This design was run with a modified .lib file in place of the original IHP SG13G2 PDK's. Gate delays, capacitances and power were changed (see the excerpt below), so these are not the results of the original IHP SG13G2. The PDK's .lef, .gds and wire RC files are unchanged.

## src/rtl/hazard_pkg.sv

```systemverilog
// Shared definitions for the pipeline hazard unit: forwarding select codes,
// the zero register and the shadow-slot records tracked per pipeline stage.
package hazard_pkg;

    localparam logic [1:0] FWD_RF   = 2'b00;
    localparam logic [1:0] FWD_MEM  = 2'b01;
    localparam logic [1:0] FWD_WB   = 2'b10;
    localparam logic [4:0] REG_ZERO = 5'd0;

    typedef struct packed {
        logic [4:0] rs;
        logic [4:0] rt;
        logic [4:0] wreg;
        logic       wen;
        logic       load;
    } slot_t;

    // Later stages only need to know what they will write back.
    typedef struct packed {
        logic [4:0] wreg;
        logic       wen;
        logic       load;
    } wslot_t;

    // A load still in MEM has no data yet, so only non-load MEM writers forward.
    function automatic logic [1:0] fwd_select(input logic [4:0] src,
                                              input wslot_t     mem,
                                              input wslot_t     wb);
        logic [1:0] sel;
        sel = FWD_RF;
        if (mem.wen && mem.wreg != REG_ZERO && mem.wreg == src && !mem.load)
            sel = FWD_MEM;
        else if (wb.wen && wb.wreg != REG_ZERO && wb.wreg == src)
            sel = FWD_WB;
        return sel;
    endfunction

endpackage

```

## src/rtl/hazard_if.sv

```systemverilog
// Bundle between the ID-stage control and the hazard unit: ID instruction
// fields and squash in, stall/forwarding decisions and stall count out.
interface hazard_if;

    logic [4:0]  id_rs;
    logic [4:0]  id_rt;
    logic        id_use_rs;
    logic        id_use_rt;
    logic [4:0]  id_wreg;
    logic        id_wen;
    logic        id_load;
    logic        flush;
    logic        stall;
    logic [1:0]  fwd_a_sel;
    logic [1:0]  fwd_b_sel;
    logic [31:0] stall_cnt;

    modport master (
        output id_rs, id_rt, id_use_rs, id_use_rt, id_wreg, id_wen, id_load, flush,
        input  stall, fwd_a_sel, fwd_b_sel, stall_cnt
    );

    modport slave (
        input  id_rs, id_rt, id_use_rs, id_use_rt, id_wreg, id_wen, id_load, flush,
        output stall, fwd_a_sel, fwd_b_sel, stall_cnt
    );

endinterface

```

## src/rtl/hazard_slot.sv

```systemverilog
// One pipeline shadow slot: async-reset register that loads a bubble (all
// zeros) instead of its input when bubble is high.
module hazard_slot #(
    parameter int W = 17
) (
    input  logic         clk,
    input  logic         rst_n,
    input  logic         bubble,
    input  logic [W-1:0] d,
    output logic [W-1:0] q
);

    always_ff @(posedge clk or negedge rst_n) begin
        if (!rst_n)
            q <= '0;
        else if (bubble)
            q <= '0;
        else
            q <= d;
    end

endmodule

```

## src/rtl/hazard_unit.sv

```systemverilog
// Load-use stall detection and EX operand forwarding for a 5-stage pipeline.
// Optional stall counter is enabled by defining HAZARD_STALL_CNT_EN.
module hazard_unit
    import hazard_pkg::*;
(
    input  logic     clk,
    input  logic     rst_n,
    hazard_if.slave  bus
);

    slot_t  id_slot;
    slot_t  ex_q;
    wslot_t ex_w;
    wslot_t mem_q;
    wslot_t wb_q;
    logic   stall;
    logic   ex_bubble;

    always_comb begin
        id_slot      = '0;
        id_slot.rs   = bus.id_rs;
        id_slot.rt   = bus.id_rt;
        id_slot.wreg = bus.id_wreg;
        id_slot.wen  = bus.id_wen;
        id_slot.load = bus.id_load;
    end

    always_comb begin
        ex_w      = '0;
        ex_w.wreg = ex_q.wreg;
        ex_w.wen  = ex_q.wen;
        ex_w.load = ex_q.load;
    end

    // A load in EX cannot supply its data to the very next instruction.
    always_comb begin
        stall = 1'b0;
        if (ex_q.load && ex_q.wen && ex_q.wreg != REG_ZERO) begin
            if ((bus.id_use_rs && bus.id_rs == ex_q.wreg) ||
                (bus.id_use_rt && bus.id_rt == ex_q.wreg))
                stall = 1'b1;
        end
    end

    assign ex_bubble     = stall | bus.flush;
    assign bus.stall     = stall;
    assign bus.fwd_a_sel = fwd_select(ex_q.rs, mem_q, wb_q);
    assign bus.fwd_b_sel = fwd_select(ex_q.rt, mem_q, wb_q);

    hazard_slot #(.W($bits(slot_t))) u_ex (
        .clk    (clk),
        .rst_n  (rst_n),
        .bubble (ex_bubble),
        .d      (id_slot),
        .q      (ex_q)
    );

    hazard_slot #(.W($bits(wslot_t))) u_mem (
        .clk    (clk),
        .rst_n  (rst_n),
        .bubble (1'b0),
        .d      (ex_w),
        .q      (mem_q)
    );

    hazard_slot #(.W($bits(wslot_t))) u_wb (
        .clk    (clk),
        .rst_n  (rst_n),
        .bubble (1'b0),
        .d      (mem_q),
        .q      (wb_q)
    );

`ifdef HAZARD_STALL_CNT_EN
    logic [31:0] stall_cnt_q;

    always_ff @(posedge clk or negedge rst_n) begin
        if (!rst_n)
            stall_cnt_q <= '0;
        else if (stall && stall_cnt_q != 32'hFFFF_FFFF)
            stall_cnt_q <= stall_cnt_q + 32'd1;
    end

    assign bus.stall_cnt = stall_cnt_q;
`else
    assign bus.stall_cnt = '0;
`endif

endmodule

```

## src/flat_wrapper.sv

```systemverilog
// flat-port wrapper written by rule: the top's interface ports become plain ports
module hazard_unit_flat import hazard_pkg::*;
  (clk, rst_n, bus_id_rs, bus_id_rt, bus_id_use_rs, bus_id_use_rt, bus_id_wreg, bus_id_wen, bus_id_load, bus_flush, bus_stall, bus_fwd_a_sel, bus_fwd_b_sel, bus_stall_cnt);
  hazard_if bus_i ();
  input  logic clk;
  input  logic rst_n;
  input wire logic [$bits(bus_i.id_rs)-1:0] bus_id_rs;
  input wire logic [$bits(bus_i.id_rt)-1:0] bus_id_rt;
  input wire logic [$bits(bus_i.id_use_rs)-1:0] bus_id_use_rs;
  input wire logic [$bits(bus_i.id_use_rt)-1:0] bus_id_use_rt;
  input wire logic [$bits(bus_i.id_wreg)-1:0] bus_id_wreg;
  input wire logic [$bits(bus_i.id_wen)-1:0] bus_id_wen;
  input wire logic [$bits(bus_i.id_load)-1:0] bus_id_load;
  input wire logic [$bits(bus_i.flush)-1:0] bus_flush;
  output wire logic [$bits(bus_i.stall)-1:0] bus_stall;
  output wire logic [$bits(bus_i.fwd_a_sel)-1:0] bus_fwd_a_sel;
  output wire logic [$bits(bus_i.fwd_b_sel)-1:0] bus_fwd_b_sel;
  output wire logic [$bits(bus_i.stall_cnt)-1:0] bus_stall_cnt;
  assign bus_i.id_rs = bus_id_rs;
  assign bus_i.id_rt = bus_id_rt;
  assign bus_i.id_use_rs = bus_id_use_rs;
  assign bus_i.id_use_rt = bus_id_use_rt;
  assign bus_i.id_wreg = bus_id_wreg;
  assign bus_i.id_wen = bus_id_wen;
  assign bus_i.id_load = bus_id_load;
  assign bus_i.flush = bus_flush;
  assign bus_stall = bus_i.stall;
  assign bus_fwd_a_sel = bus_i.fwd_a_sel;
  assign bus_fwd_b_sel = bus_i.fwd_b_sel;
  assign bus_stall_cnt = bus_i.stall_cnt;
  hazard_unit u_core (.clk(clk), .rst_n(rst_n), .bus(bus_i));
endmodule
```

## config.mk

```make
export PLATFORM = ihp-sg13g2
export DESIGN_NAME = hazard_unit_flat
export DESIGN_NICKNAME = d
export VERILOG_FILES = /design/src/rtl/hazard_pkg.sv /design/src/rtl/hazard_if.sv /design/src/rtl/hazard_slot.sv /design/src/rtl/hazard_unit.sv /design/src/flat_wrapper.sv
export SDC_FILE = /design/constraint.sdc
export NUM_CORES = 1
export LEC_CHECK = 0
export ABC_AREA = 1
export BUFFER_PORTS_ARGS = -buffer_cell sg13g2_buf_4
export CORE_MARGIN = 24
export CORE_UTILIZATION = 40
export CTS_CLUSTER_DIAMETER = 150
export DETAILED_ROUTE_END_ITERATION = 16
export LIB_FILES = /design/modified/sg13g2_stdcell_typ_1p20V_25C.lib
export PLACE_DENSITY = 0.74
export RECOVER_POWER = 50
export SETUP_SLACK_MARGIN = 0.5
export SYNTH_ARGS = -nofsm -noshare
export SYNTH_HDL_FRONTEND = slang
export SYNTH_SLANG_ARGS = --single-unit
```

## constraint.sdc

```tcl
create_clock -name clk -period 1 [get_ports clk]
set_clock_uncertainty 0.2 [all_clocks]
set_input_delay 0.05 -clock clk [delete_from_list [all_inputs] [get_ports clk]]
set_output_delay 0.05 -clock clk [all_outputs]
set_load 0.05 [all_outputs]
```

## ihp-sg13g2_excerpts/config.mk

```make
# Some lines of ihp-sg13g2/config.mk
# A value set with ?= is a default, which the design's own settings replace.
export DONT_USE_CELLS += \
sg13g2_lgcp_1 \
sg13g2_sighold \
sg13g2_slgcp_1 \
sg13g2_dfrbp_2
export MIN_ROUTING_LAYER    ?= Metal2
export MAX_ROUTING_LAYER    ?= Metal5
```

## ihp-sg13g2_excerpts/tech.lef

```lef
# Some lines of ihp-sg13g2/lef/sg13g2_tech.lef
LAYER Metal1
  TYPE ROUTING ;
  DIRECTION HORIZONTAL ;
  PITCH 0.42 ;
  WIDTH 0.16 ;
END Metal1
LAYER Metal2
  TYPE ROUTING ;
  DIRECTION VERTICAL ;
  PITCH 0.48 ;
  WIDTH 0.20 ;
END Metal2
LAYER Metal3
  TYPE ROUTING ;
  DIRECTION HORIZONTAL ;
  PITCH 0.42 ;
  WIDTH 0.20 ;
END Metal3
LAYER Metal4
  TYPE ROUTING ;
  DIRECTION VERTICAL ;
  PITCH 0.48 ;
  WIDTH 0.20 ;
END Metal4
LAYER Metal5
  TYPE ROUTING ;
  DIRECTION HORIZONTAL ;
  PITCH 0.42 ;
  WIDTH 0.20 ;
END Metal5
# Some lines of ihp-sg13g2/lef/sg13g2_stdcell.lef
SITE CoreSite
  CLASS CORE ;
  SIZE 0.48 BY 3.78 ;
END CoreSite
```

## ihp-sg13g2_excerpts/setRC.tcl

```tcl
# Some lines of ihp-sg13g2/setRC.tcl
# kohm/um and pF/um, for estimates until the routed wires are extracted.
set_layer_rc -layer Metal2 -resistance 2.53519E-03 -capacitance 1.69121E-04
set_layer_rc -layer Metal3 -resistance 1.54329E-03 -capacitance 1.82832E-04
set_layer_rc -layer Metal4 -resistance 6.31424E-04 -capacitance 1.66454E-04
set_layer_rc -layer Metal5 -resistance 6.84051E-04 -capacitance 8.57431E-05
set_wire_rc -signal -resistance 2.07259E-03 -capacitance 1.73072E-04
set_wire_rc -clock -resistance 2.48603E-03 -capacitance 1.44812E-04
```

## ihp-sg13g2_excerpts/modified/cells.lib

```liberty
/* modified .lib: these are not the original PDK's values */
/* Excerpt of the modified library that the flow read. It holds, for a selection of cell families,
   the type with the most instances after synthesis of the first run. It also covers part of the
   worst setup path after layout of the first run. Delay tables are given for some arcs of that
   path, cut to the rows and columns near its slews and loads. Where several tables fit an arc's
   edges, the slowest sets its delay; tables that set no delay on this path are left out. Further
   tables are examples, with their first few index points only. Other cells, attributes and tables
   are omitted. */
/* /design/modified/sg13g2_stdcell_typ_1p20V_25C.lib (modified) */
library (sg13g2_stdcell_typ_1p20V_25C) {
  delay_model : table_lookup;
  capacitive_load_unit (1,pf);
  leakage_power_unit : "1pW";
  time_unit : "1ns";
  voltage_unit : "1V";
  input_threshold_pct_fall : 50;
  input_threshold_pct_rise : 50;
  nom_voltage : 1.2;
  output_threshold_pct_fall : 50;
  output_threshold_pct_rise : 50;
  slew_lower_threshold_pct_fall : 20;
  slew_lower_threshold_pct_rise : 20;
  slew_upper_threshold_pct_fall : 80;
  slew_upper_threshold_pct_rise : 80;
  power_lut_template (POWER_7x7ds1) {
    variable_1 : input_transition_time;
    variable_2 : total_output_net_capacitance;
  }
  lu_table_template (TIMING_DELAY_7x7ds1) {
    variable_1 : input_net_transition;
    variable_2 : total_output_net_capacitance;
  }
  power_lut_template (passive_POWER_7x1ds1) {
    variable_1 : input_transition_time;
  }
  cell (sg13g2_a21oi_1) {
    area : 9.072;
    cell_leakage_power : 88.1473;
    pin (Y) {
      direction : "output";
      function : "!((A1*A2)+B1)";
      max_capacitance : 0.3;
      timing () {
        related_pin : "A1";
        timing_sense : negative_unate;
        timing_type : combinational;
        cell_rise (TIMING_DELAY_7x7ds1) {
          index_1 ("0.0186, 0.0966");
          index_2 ("0.001, 0.0234, 0.039");
          values ( \
            "0.0698962, 0.266267, 0.400417", \
            "0.108245, 0.314631, 0.449412" \
          );
        }
      }
    }
    pin (A1) {
      direction : "input";
      capacitance : 0.00295364;
    }
    pin (A2) {
      direction : "input";
      capacitance : 0.0029885;
    }
    pin (B1) {
      direction : "input";
      capacitance : 0.00282072;
    }
  }
  cell (sg13g2_buf_1) {
    area : 7.2576;
    cell_leakage_power : 62.8807;
    pin (X) {
      direction : "output";
      function : "A";
      max_capacitance : 0.3;
      internal_power () {
        related_pin : "A";
        rise_power (POWER_7x7ds1) {
          index_1 ("0.0186, 0.0966");
          index_2 ("0.001, 0.0234, 0.039");
          values ( \
            "0.00508583, 0.00545073, 0.00544136", \
            "0.00484431, 0.00514341, 0.00521176" \
          );
        }
      }
    }
    pin (A) {
      direction : "input";
      capacitance : 0.00219549;
    }
  }
  cell (sg13g2_buf_4) {
    area : 14.5152;
    pin (X) {
      direction : "output";
      function : "A";
      max_capacitance : 1.2;
      timing () {
        related_pin : "A";
        timing_sense : positive_unate;
        timing_type : combinational;
        cell_fall (TIMING_DELAY_7x7ds1) {
          index_1 ("0.0186, 0.0966");
          index_2 ("0.001, 0.0936, 0.156");
          values ( \
            "0.0530779, 0.107649, 0.13775", \
            "0.0848683, 0.140297, 0.170531" \
          );
        }
      }
    }
    pin (A) {
      direction : "input";
      capacitance : 0.00359109;
    }
  }
  cell (sg13g2_dfrbpq_1) {
    area : 48.9888;
    cell_leakage_power : 469.675;
    pin (Q) {
      direction : "output";
      function : "IQ";
      max_capacitance : 0.3;
    }
    pin (CLK) {
      direction : "input";
      capacitance : 0.00240962;
      internal_power () {
        rise_power (passive_POWER_7x1ds1) {
          index_1 ("0.0186, 0.0966, 0.174");
          values ( \
            "0.0102735, 0.00991427, 0.00993882" \
          );
        }
      }
    }
    pin (D) {
      direction : "input";
      capacitance : 0.00123507;
    }
    pin (RESET_B) {
      direction : "input";
      capacitance : 0.00442539;
    }
    ff (IQ,IQN) {
      clear : "RESET_B'";
      clocked_on : "CLK";
      next_state : "D";
    }
  }
  cell (sg13g2_dfrbpq_2) {
    area : 50.8032;
    pin (Q) {
      direction : "output";
      function : "IQ";
      max_capacitance : 0.6;
      timing () {
        related_pin : "CLK";
        timing_sense : non_unate;
        timing_type : rising_edge;
        cell_rise (TIMING_DELAY_7x7ds1) {
          index_1 ("0.0186, 0.0966");
          index_2 ("0.001, 0.0468");
          values ( \
            "0.189251, 0.270347", \
            "0.231682, 0.312767" \
          );
        }
      }
    }
    pin (CLK) {
      direction : "input";
      capacitance : 0.00241778;
    }
    pin (D) {
      direction : "input";
      capacitance : 0.00123825;
    }
    pin (RESET_B) {
      direction : "input";
      capacitance : 0.00446373;
    }
    ff (IQ,IQN) {
      clear : "RESET_B'";
      clocked_on : "CLK";
      next_state : "D";
    }
  }
  cell (sg13g2_inv_1) {
    area : 5.4432;
    cell_leakage_power : 55.4428;
    pin (Y) {
      direction : "output";
      function : "!(A)";
      max_capacitance : 0.3;
      timing () {
        related_pin : "A";
        timing_sense : negative_unate;
        timing_type : combinational;
        cell_rise (TIMING_DELAY_7x7ds1) {
          index_1 ("0.0186, 0.0966");
          index_2 ("0.001, 0.0234, 0.039");
          values ( \
            "0.0329035, 0.135835, 0.205019", \
            "0.0637334, 0.203806, 0.275747" \
          );
        }
      }
    }
    pin (A) {
      direction : "input";
      capacitance : 0.00215059;
    }
  }
  cell (sg13g2_nand2_1) {
    area : 7.2576;
    cell_leakage_power : 51.9972;
    pin (Y) {
      direction : "output";
      function : "!(A*B)";
      max_capacitance : 0.3;
      timing () {
        related_pin : "A";
        timing_sense : negative_unate;
        timing_type : combinational;
        cell_fall (TIMING_DELAY_7x7ds1) {
          index_1 ("0.0966, 0.174, 0.3294");
          index_2 ("0.001, 0.0234");
          values ( \
            "0.057695, 0.180503", \
            "0.0716922, 0.219306", \
            "0.0908341, 0.280299" \
          );
        }
      }
    }
    pin (A) {
      direction : "input";
      capacitance : 0.00294365;
    }
    pin (B) {
      direction : "input";
      capacitance : 0.00303768;
    }
  }
  cell (sg13g2_nor2_1) {
    area : 7.2576;
    cell_leakage_power : 46.4372;
    pin (Y) {
      direction : "output";
      function : "!(A+B)";
      max_capacitance : 0.3;
      internal_power () {
        related_pin : "B";
        rise_power (POWER_7x7ds1) {
          index_1 ("0.0186, 0.0966, 0.174");
          index_2 ("0.001, 0.0234, 0.039");
          values ( \
            "0.00218997, 0.00259958, 0.00260204", \
            "0.00210819, 0.00235125, 0.00238608", \
            "0.00225926, 0.00232957, 0.00234823" \
          );
        }
      }
    }
    pin (A) {
      direction : "input";
      capacitance : 0.00209807;
    }
    pin (B) {
      direction : "input";
      capacitance : 0.00201415;
    }
  }
  cell (sg13g2_nor4_2) {
    area : 21.7728;
    pin (Y) {
      direction : "output";
      function : "!(A+B+C+D)";
      max_capacitance : 0.6;
      timing () {
        related_pin : "C";
        timing_sense : negative_unate;
        timing_type : combinational;
        cell_rise (TIMING_DELAY_7x7ds1) {
          index_1 ("0.0186, 0.0966");
          index_2 ("0.001, 0.0468");
          values ( \
            "0.0805108, 0.322525", \
            "0.101345, 0.345514" \
          );
        }
      }
    }
    pin (A) {
      direction : "input";
      capacitance : 0.00397363;
    }
    pin (B) {
      direction : "input";
      capacitance : 0.00394484;
    }
    pin (C) {
      direction : "input";
      capacitance : 0.00391372;
    }
    pin (D) {
      direction : "input";
      capacitance : 0.00381844;
    }
  }
  cell (sg13g2_tielo) {
    area : 7.2576;
    cell_leakage_power : 28.924;
    pin (L_LO) {
      direction : "output";
      function : "0";
    }
  }
  cell (sg13g2_xnor2_1) {
    area : 14.5152;
    pin (Y) {
      direction : "output";
      function : "!(A^B)";
      max_capacitance : 0.3;
      timing () {
        related_pin : "B";
        timing_sense : positive_unate;
        timing_type : combinational;
        when : "A";
        cell_rise (TIMING_DELAY_7x7ds1) {
          index_1 ("0.0186, 0.0966");
          index_2 ("0.001, 0.0234");
          values ( \
            "0.0966621, 0.191552", \
            "0.14247, 0.2395" \
          );
        }
      }
    }
    pin (A) {
      direction : "input";
      capacitance : 0.00545314;
    }
    pin (B) {
      direction : "input";
      capacitance : 0.00493566;
    }
  }
  cell (sg13g2_xor2_1) {
    area : 14.5152;
    cell_leakage_power : 92.4085;
    pin (X) {
      direction : "output";
      function : "(A^B)";
      max_capacitance : 0.3;
    }
    pin (A) {
      direction : "input";
      capacitance : 0.00557291;
    }
    pin (B) {
      direction : "input";
      capacitance : 0.00498154;
    }
  }
}
```

(results with the modified .lib)
[After elaboration in Yosys (flattened, before gate mapping)]
Index checks and enable logic that the tools add are counted.
W data, S select, Z words.
Word-level totals
  flip-flop bits (word level): 31
  logic and storage cells: 34
  output and inout bits: 37
  input bits: 22
Operators by class
  equality and inequality tests: 6
  mux-type cells: 7
  bitwise gates (word level): 1
  reduce and logical (&&, ||, !) cells: 17
Operators by type and width (number)
  $eq A5 B5 Y1: 6
  $mux W17: 1
  $reduce_bool A5 Y1: 3
  $logic_and A1 B1 Y1: 12
  $mux W2: 4
  $mux W1: 2
  $logic_not A1 Y1: 1
  $logic_or A1 B1 Y1: 1
  $or A1 B1 Y1: 1

[Depth between registers and ports, before layout]
Gate-level depths: netlist of the first run.
  depth in word-level cells: 7
  gate-level depth with buffers: 10
  depth with buffers taken out: 8

[Cells and area by module]
From an unflattened synthesis of the first run, not the netlist that was laid out.
Unflattened totals
  cells, all modules: 229
  area total of the unflattened synthesis: 3407.4 um^2
By module, submodules not included
  hazard_unit: seq. area each 0.0 um^2, cells an instance 135, area each 1286.4 um^2, times used 1
  hazard_slot (u_core.u_ex): seq. area each 832.8 um^2, cells an instance 52, area each 1130.4 um^2, times used 1
  hazard_slot (u_core.u_mem ...): seq. area each 342.9 um^2, cells an instance 21, area each 495.3 um^2, times used 2

[Worst setup path after synthesis of the first run]
Ideal clock, no wire load.
  path kind: flip-flop to output port
  start: register u_core.u_mem.q[4]
  end: output port bus_fwd_a_sel[1]
  stages on the path, launching flop included: 5
  buffers on the path: 0
  data required time: 0.750 ns
  slack: -0.684 ns
  arrival: 1.434 ns
  cell sequence: dfrbpq_1 > xnor2_1 > nand2_1 > nor4_1 > nor2_1
On the way
  longest elaborated chain between the ends: 5
RTL lines
  from (decl): RTL line hazard_slot.sv:10  | output logic [W-1:0] q
  from (signal assigned): RTL line hazard_slot.sv:15  | q <= '0;
  from (signal assigned): RTL line hazard_slot.sv:17  | q <= '0;
  from (signal assigned): RTL line hazard_slot.sv:19  | q <= d;
  $reduce_bool A5 Y1: RTL line hazard_pkg.sv:31  | if (mem.wen && mem.wreg != REG_ZERO && mem.wreg == src && !mem.load)
  $logic_and A1 B1 Y1: RTL line hazard_pkg.sv:31
  $logic_and A1 B1 Y1 * (2 in series): RTL line hazard_pkg.sv:31
  $mux W2 *: RTL line hazard_pkg.sv:31
  to (decl): RTL line flat_wrapper.sv:16  | output wire logic [$bits(bus_i.fwd_a_sel)-1:0] bus_fwd_a_sel;
Every way passes the cells marked *; elsewhere a longest branch is shown, timed or not.

[Worst setup path in the final report of the first run]
Ends and elaborated chain as after synthesis.

[The excerpt's cells in the synthesized netlist of the first run]
Cells by type
  buf_1: number 33, area of all instances 239.5 um^2
  nor2_1: number 33, area of all instances 239.5 um^2
  dfrbpq_1: number 30, area of all instances 1469.7 um^2
  xor2_1: number 15, area of all instances 217.7 um^2
  nand2_1: number 12, area of all instances 87.1 um^2
  inv_1: number 9, area of all instances 49.0 um^2
  xnor2_1: number 3, area of all instances 43.5 um^2
  a21oi_1: number 2, area of all instances 18.1 um^2
  tielo: number 1, area of all instances 7.3 um^2
  types not in the excerpt (12): number 56, area of all instances 645.9 um^2
  all cells: number 194, area of all instances 3017.3 um^2

[Worst setup path after layout of the first run, arc by arc]
Loads are pin plus wire capacitance. Wire resistance can move a delay away from a plain table lookup.
Launch
  path kind: flip-flop to output port
  clock arrival at the launching flip-flop: 0.1726 ns
Arcs
  dfrbpq_2: pins CLK to Q, transitions rise to rise, input wire delay 0.0000 ns, slew at the input 0.0286 ns, fanout 4, load 0.0236 pF, cell delay 0.2345 ns
  xnor2_1: pins B to Y, transitions rise to rise, input wire delay 0.0004 ns, slew at the input 0.0673 ns, fanout 1, load 0.0049 pF, cell delay 0.1420 ns
  nand2_1: pins A to Y, transitions rise to fall, input wire delay 0.0000 ns, slew at the input 0.1074 ns, fanout 1, load 0.0045 pF, cell delay 0.0796 ns
  nor4_2: pins C to Y, transitions fall to rise, input wire delay 0.0000 ns, slew at the input 0.0569 ns, fanout 2, load 0.0163 pF, cell delay 0.1716 ns
  nor2_2: pins B to Y, transitions rise to fall, input wire delay 0.0002 ns, slew at the input 0.1685 ns, fanout 1, load 0.0041 pF, cell delay 0.0499 ns
  buf_4: pins A to X, transitions fall to fall, input wire delay 0.0000 ns, slew at the input 0.0344 ns, fanout 1, load 0.0533 pF, cell delay 0.0896 ns
At the end point
  arrival: 0.9417 ns
  data required time: 0.7500 ns
  slack: -0.1917 ns

(results with the modified .lib)
==> results of run 1 <==
## sequential cells by signal, summed over array words and instances, names as in the netlist
register / count
u_core.u_ex.q: 17
u_core.u_mem.q: 7
u_core.u_wb.q: 6
## repair_timing
action	CTS	global route
setup buffers	3	8
endpoints found under the hold margin	25	25
endpoints found under the setup margin	35	43
pin swaps	5	8
gates resized for setup	17	24
## power groups by stage
stage / registers, mW / clock network, mW / logic [mW]
2_1_floorplan: 1.61 / 0 / 0.270
3_3_place_gp: 1.62 / 0 / 0.334
3_5_place_dp: 1.62 / 0 / 0.337
4_1_cts: 1.61 / 0.626 / 0.346
5_1_grt: 1.62 / 0.678 / 0.394
6_report: 1.61 / 0.607 / 0.364
## kinds of logic after synthesis
kind of cell / Yosys count / synth area share [%]
AND/OR/NAND/NOR: 86 / 26.10
buffers and inverters: 57 / 15.69
flip-flops: 30 / 48.71
XOR/XNOR: 18 / 8.659
AO/OA/AOI/OAI: 2 / 0.6013
other: 1 / 0.2405
## layer usage
metal   global-route usage (%)  up-vias  wire (um)  share of wire, %
Metal1                       -      675          -                 -
Metal3                   7.013        8       2367                40
Metal2                   10.69      508       3461                59
Metal5                       0        -          0                 0
Metal4                       0        0         16              0.27
## layout by cell type (no fill, tap or decap), drive strengths merged
| cell type | count |
|---|---|
| buf | 58 |
| nor2 | 33 |
| tielo | 32 |
| dfrbpq | 30 |
| inv | 27 |
| nor3 | 26 |
| xor2 | 15 |
| nand2 | 13 |
| nor2b | 9 |
| xnor2 | 3 |
| a21oi | 2 |
| nor4 | 2 |
| nand3 | 2 |
| nand2b | 1 |
## critical path: stages, from the launching register on
cell and delay [ps]:
dfrbpq_2 230, xnor2_1 140, nand2_1 80, nor4_2 170, nor2_2 50, buf_4 90
## final timing paths
check / slack (ps) / to / cells after the start / start
max: -190 / bus_fwd_a_sel[1] / 5 / u_core.u_mem.q[4]
min: -200 / u_core.u_ex.q[10] / 2 / bus_flush
max reg2reg: -180 / u_core.u_ex.q[14] / 11 / u_core.u_ex.q[5]
min reg2reg: 30 / u_core.u_mem.q[0] / 0 / u_core.u_ex.q[0]
max in group asynchronous: 260 / u_core.u_wb.q[5] / 3 / rst_n
min in group asynchronous: -30 / u_core.u_ex.q[10] / 1 / rst_n
## layout make-up
cell class	count	area share, %
clock buffer	11	3.694
multi-input combinational	106	30.54
sequential	30	37.12
tie	32	5.766
timing repair buffer	47	18.02
inverter	22	4.189
clock inverter	5	0.6757
==> flow_metrics.tcl, run 1 <==
set metrics [dict create \
    cts.root.buffer_cell "buf_4" \
    crit_arrival_ps 940 \
    syn-cell-area_um2 3017 \
    swShare_pct 20.54 \
    synth.area.top_cells "dfrbpq_1, buf_1, nor2_1, xor2_1, nor3_2" \
    fillers 402 \
    slew_violations 0 \
    cts_sinks 30 \
    ys_types 21 \
    violations "negative hold slack, negative setup slack" \
    instances_no_fill 253 \
    required_ps 750 \
    p_leak_nw 123.0 \
    hold_viol_final 21 \
    worst_pin_slew_ps 177.3 \
    gp_congestion 0.5163 \
    max_slew_margin_pct 92.93 \
    htreeDepth 3 \
    seq_area_um2 1495 \
    yosys-top-cells-count "buf_1, nor2_1, dfrbpq_1, nor3_1, xor2_1" \
    start_util_pct 41.99 \
    dpl.hpwl_um 4586 \
    via_per_inst 4.708 \
    drv_fanout 0 \
    drt-initial-drc-count 40 \
    synth_top_cell_by_area "dfrbpq_1" \
    final_area_um2 4028 \
    diodes 0 \
    cts_tree "built" \
    syn_inst 194 \
    drv_cap 0 \
    utilization_pct 56.06 \
    endpoint_kind "output port" \
    worst_slack_ps -191.7 \
    final.setup.tns_ps -3646 \
    criticalPathCategory "flop to output port" \
    clk_latency_ps 180 \
    fin_crit_sh_pct 119.2 \
    final_nets 270 \
    synth_top_area_share_pct 48.71 \
    setup_viol 22 \
    min_path_type "primary input to flop" \
    route.vias.total 1191 \
    ant_nets 0 \
    boundaryPins 59 \
    startpoint_type "flop" \
    route.detailed.drc 0 \
    rsz0062_at_grt "yes" \
    power_density_nw_per_um2 641.1 \
    avgRoutedWirePerCell_um 23.10 \
    p_int_mw 2.052 \
    p_clk_share_pct 23.5 \
    cts_made_buffers 9 \
    die_h_um 134.9 \
    core-area_um2 7185 \
    die_area_um2 18180 \
    grt_pass1_wl_um 8215 \
    grt_pass1_vias 1255 \
    place_ws_ps -73.42 \
    min_period_ps 1192 \
    fmax_ghz 0.8392 \
    seqPwrFrac_pct 62.4 \
    dr.pass1.iters 4 \
    status "complete, but fails checks" \
    grt_max_degree 9 \
    peakVddDrop_uv 3161 \
    ys_seq_elements 30 \
    switchingPower_mw 0.5304 \
    core.rowCount 22 \
    ys.flop_type "dfrbpq_1" \
    placed_cell_area_um2 3524 \
    power_frac_comb_pct 14.1 \
    finalHoldWorstSlack_ps -199.8 \
    wirelength_um 5845 \
    syn_to_final_growth_pct 33.49 \
    yosys_warnings 1 \
    avgSynthCellArea_um2 15.55 \
    finalPower_mw 2.582 \
    path_max_fanout 4 \
    drive_gt1_share_pct 45.06 \
    placedCellCount 226 \
    fp.dieW_um 134.9 \
    grt-ovfl-total 0 \
    clk_pin_slew_worst_paths_ps 30 \
    grtUsageTotal_pct 4.326 \
    n_tap_cell 0 \
    synth.yosys.seq_area_share_pct 48.71 \
    antenna_found_initial 0 \
    clock_path_buffers 2 \
    multiInputGateArea_um2 1230 \
    portBuffers 26 \
]
Power figures use the tool's default switching activity.
==> run 2: changes to the inputs <==
CTS_BUF_LIST = sg13g2_buf_2 sg13g2_buf_4 sg13g2_buf_8   (was unset)
PLACE_DENSITY = 0.72   (was 0.74)
SETUP_SLACK_MARGIN = 0.1   (was 0.5)
SYNTH_HIERARCHICAL = 1   (was unset)
(results with the modified .lib)
==> run 2 against run 1 <==
Effect of this change: the run ends with negative setup slack unresolved; global-route usage is 0.18 points higher; clock-buffer cell count stayed put; power is 1.7% higher; setup slack better by 27 ps; synthesized cell count is 16% higher; clock power is 2% lower; critical path type unchanged; critical endpoint is now bus_stall; largest cell class unchanged.
==> flow_metrics.tcl, run 2 <==
set metrics [dict create \
    drv_cap 0 \
    cts_tree "built" \
    crit_slowest_cell "dfrbpq_2" \
    fmax_ghz 0.8583 \
    worst_slack_ps -165.1 \
    slew_violations 0 \
    crit_top_cell "buf_2" \
    gp_congestion 0.5262 \
    violations "negative setup slack" \
    syn-cell-area_um2 3337 \
    final_area_um2 4648 \
    clk_pin_slew_worst_paths_ps 30 \
    avgRoutedWirePerCell_um 18.88 \
    dr.pass1.iters 4 \
    power_density_nw_per_um2 564.8 \
    grt-ovfl-total 0 \
    grt_pass1_vias 1491 \
    grtUsageTotal_pct 4.508 \
    yosys_warnings 7 \
    crit_cells 9 \
    rsz0062_at_grt "yes" \
    min_period_ps 1165 \
    max_slew_margin_pct 93.99 \
    diodes 0 \
    cp_top_family "simple AND/OR/NAND/NOR gates" \
    p_leak_nw 128.8 \
    r2r_cells 8 \
    path_max_fanout 3 \
    fp.dieW_um 139.3 \
    core-area_um2 7929 \
    wirelength_um 6117 \
    min_path_type "primary input to flop" \
    dpl.hpwl_um 4651 \
    largest-register "u_core/u_ex/q" \
    slowest_delay_ps 240 \
    clock_path_buffers 2 \
    wl_metal2_um 3661 \
    start_util_pct 42.08 \
    whs_path_depth 6 \
    grt_max_degree 9 \
    cts.root.buffer_cell "buf_4" \
    route.detailed.drc 0 \
    drive_gt1_share_pct 47.84 \
    setup_viol 22 \
    reg_top3 "u_core/u_ex/q (17), u_core/u_mem/q (7), u_core/u_wb/q (6)" \
    wl_metal4_um 3 \
    die_area_um2 19410 \
    cts_sinks 30 \
    ant_nets 0 \
    drt-initial-drc-count 59 \
    die_h_um 139.3 \
    mostFrequentLayoutCell "nor2_2" \
    layout_common_cells "nor2_2, tielo, buf_4" \
    endpoint_kind "output port" \
    startpoint_type "flop" \
    grt_pass1_wl_um 9352 \
    required_ps 750 \
    syn_to_final_growth_pct 39.31 \
    finalPower_mw 2.625 \
    status "complete, but fails checks" \
    critPathBufInv 3 \
    cts_made_buffers 9 \
    largest_reg_flops 17 \
    htreeDepth 3 \
    route.vias.total 1338 \
    portBuffers 26 \
    avgSynthCellArea_um2 14.76 \
    crit_arrival_ps 920 \
    fillers 460 \
    peakVddDrop_uv 4949 \
    clk_latency_ps 180 \
    worst_pin_slew_ps 150.8 \
    via_per_inst 4.130 \
    criticalPathCategory "flop to output port" \
    antenna_found_initial 0 \
    final_nets 342 \
    dr_wl_metal3_um 2453 \
    syn_inst 226 \
    core.rowCount 23 \
    n_tap_cell 0 \
    crit_chain "buf_2, nor2b_1, nor2_2, nand2_2, nor3_2, nor2_1, nor2b_2, buf_2, buf_8" \
    hold_viol_final 0 \
    placed_cell_area_um2 3943 \
    boundaryPins 59 \
    drv_fanout 0 \
    fin_crit_sh_pct 116.5 \
]
run 2: through the flow:
step / utilization [%] / TNS (ps) / worst slack [ps] / hold WS [ps] / instances
floorplan: - / -3323 / -210.2 / -55.31 / 270
global placement: 49.73 / -1403 / -86.23 / 0.8673 / 281
detailed placement: 49.73 / -1657 / -106.3 / 1.133 / 281
CTS: 58.10 / -2450 / -153.6 / 7.168 / 320
global route: 58.63 / -4271 / -265.1 / 26.83 / 324
finish: 58.63 / -2957 / -165.1 / 26.86 / 324
run 2: area by class of cell:
cell class              instances  area [um2]  share of cell area [%]
clock buffers                  11       148.8                   3.201
clock inverters                 4       21.77                  0.4684
inverters                      41       333.9                   7.182
multi-input cells             121        1357                   29.20
flip-flops and latches         30        1504                   32.36
tie cells                      45       326.6                   7.026
repair buffers                 72       956.2                   20.57
run 2: final timing paths:
check	from	endpoint	slack (ps)
max reg2reg	u_core/u_ex/q[4]	u_core/u_ex/q[9]	-140
min reg2reg	u_core/u_mem/q[1]	u_core/u_wb/q[1]	120
max in group asynchronous	rst_n	u_core/u_mem/q[5]	120
min in group asynchronous	rst_n	u_core/u_ex/q[1]	270
min	bus_flush	u_core/u_ex/q[12]	30
max	u_core/u_ex/q[5]	bus_stall	-170
run 2: timing repair:
| item | 4_1_cts | 5_1_grt |
|---|---|---|
| endpoints found under the hold margin | 26 | 0 |
| pin swaps | 17 | 6 |
| gates resized for setup | 34 | 9 |
| setup endpoints to repair | 22 | 22 |
| gates cloned | 0 | 0 |
| hold buffers | 18 | 0 |
| setup buffers | 6 | 4 |
run 2: where the power goes:
group / internal [mW] / switching (mW)
Clock: 0.336 / 0.261
Combinational: 0.179 / 0.245
Sequential: 1.57 / 0.0318
run 2: worst min-delay path, delay by kind of cell:
| family | cells | cell delay, ps |
|---|---|---|
| buffers and inverters | 4 | 220 |
| and+or+nand+nor | 2 | 100 |
run 2: per-layer routing:
layer,track usage [%],vias to the layer above,share of wire (%)
Metal3,7.127,2,40
Metal5,0,-,0
Metal4,0,0,0.049
Metal2,11.39,528,60
Metal1,-,808,-
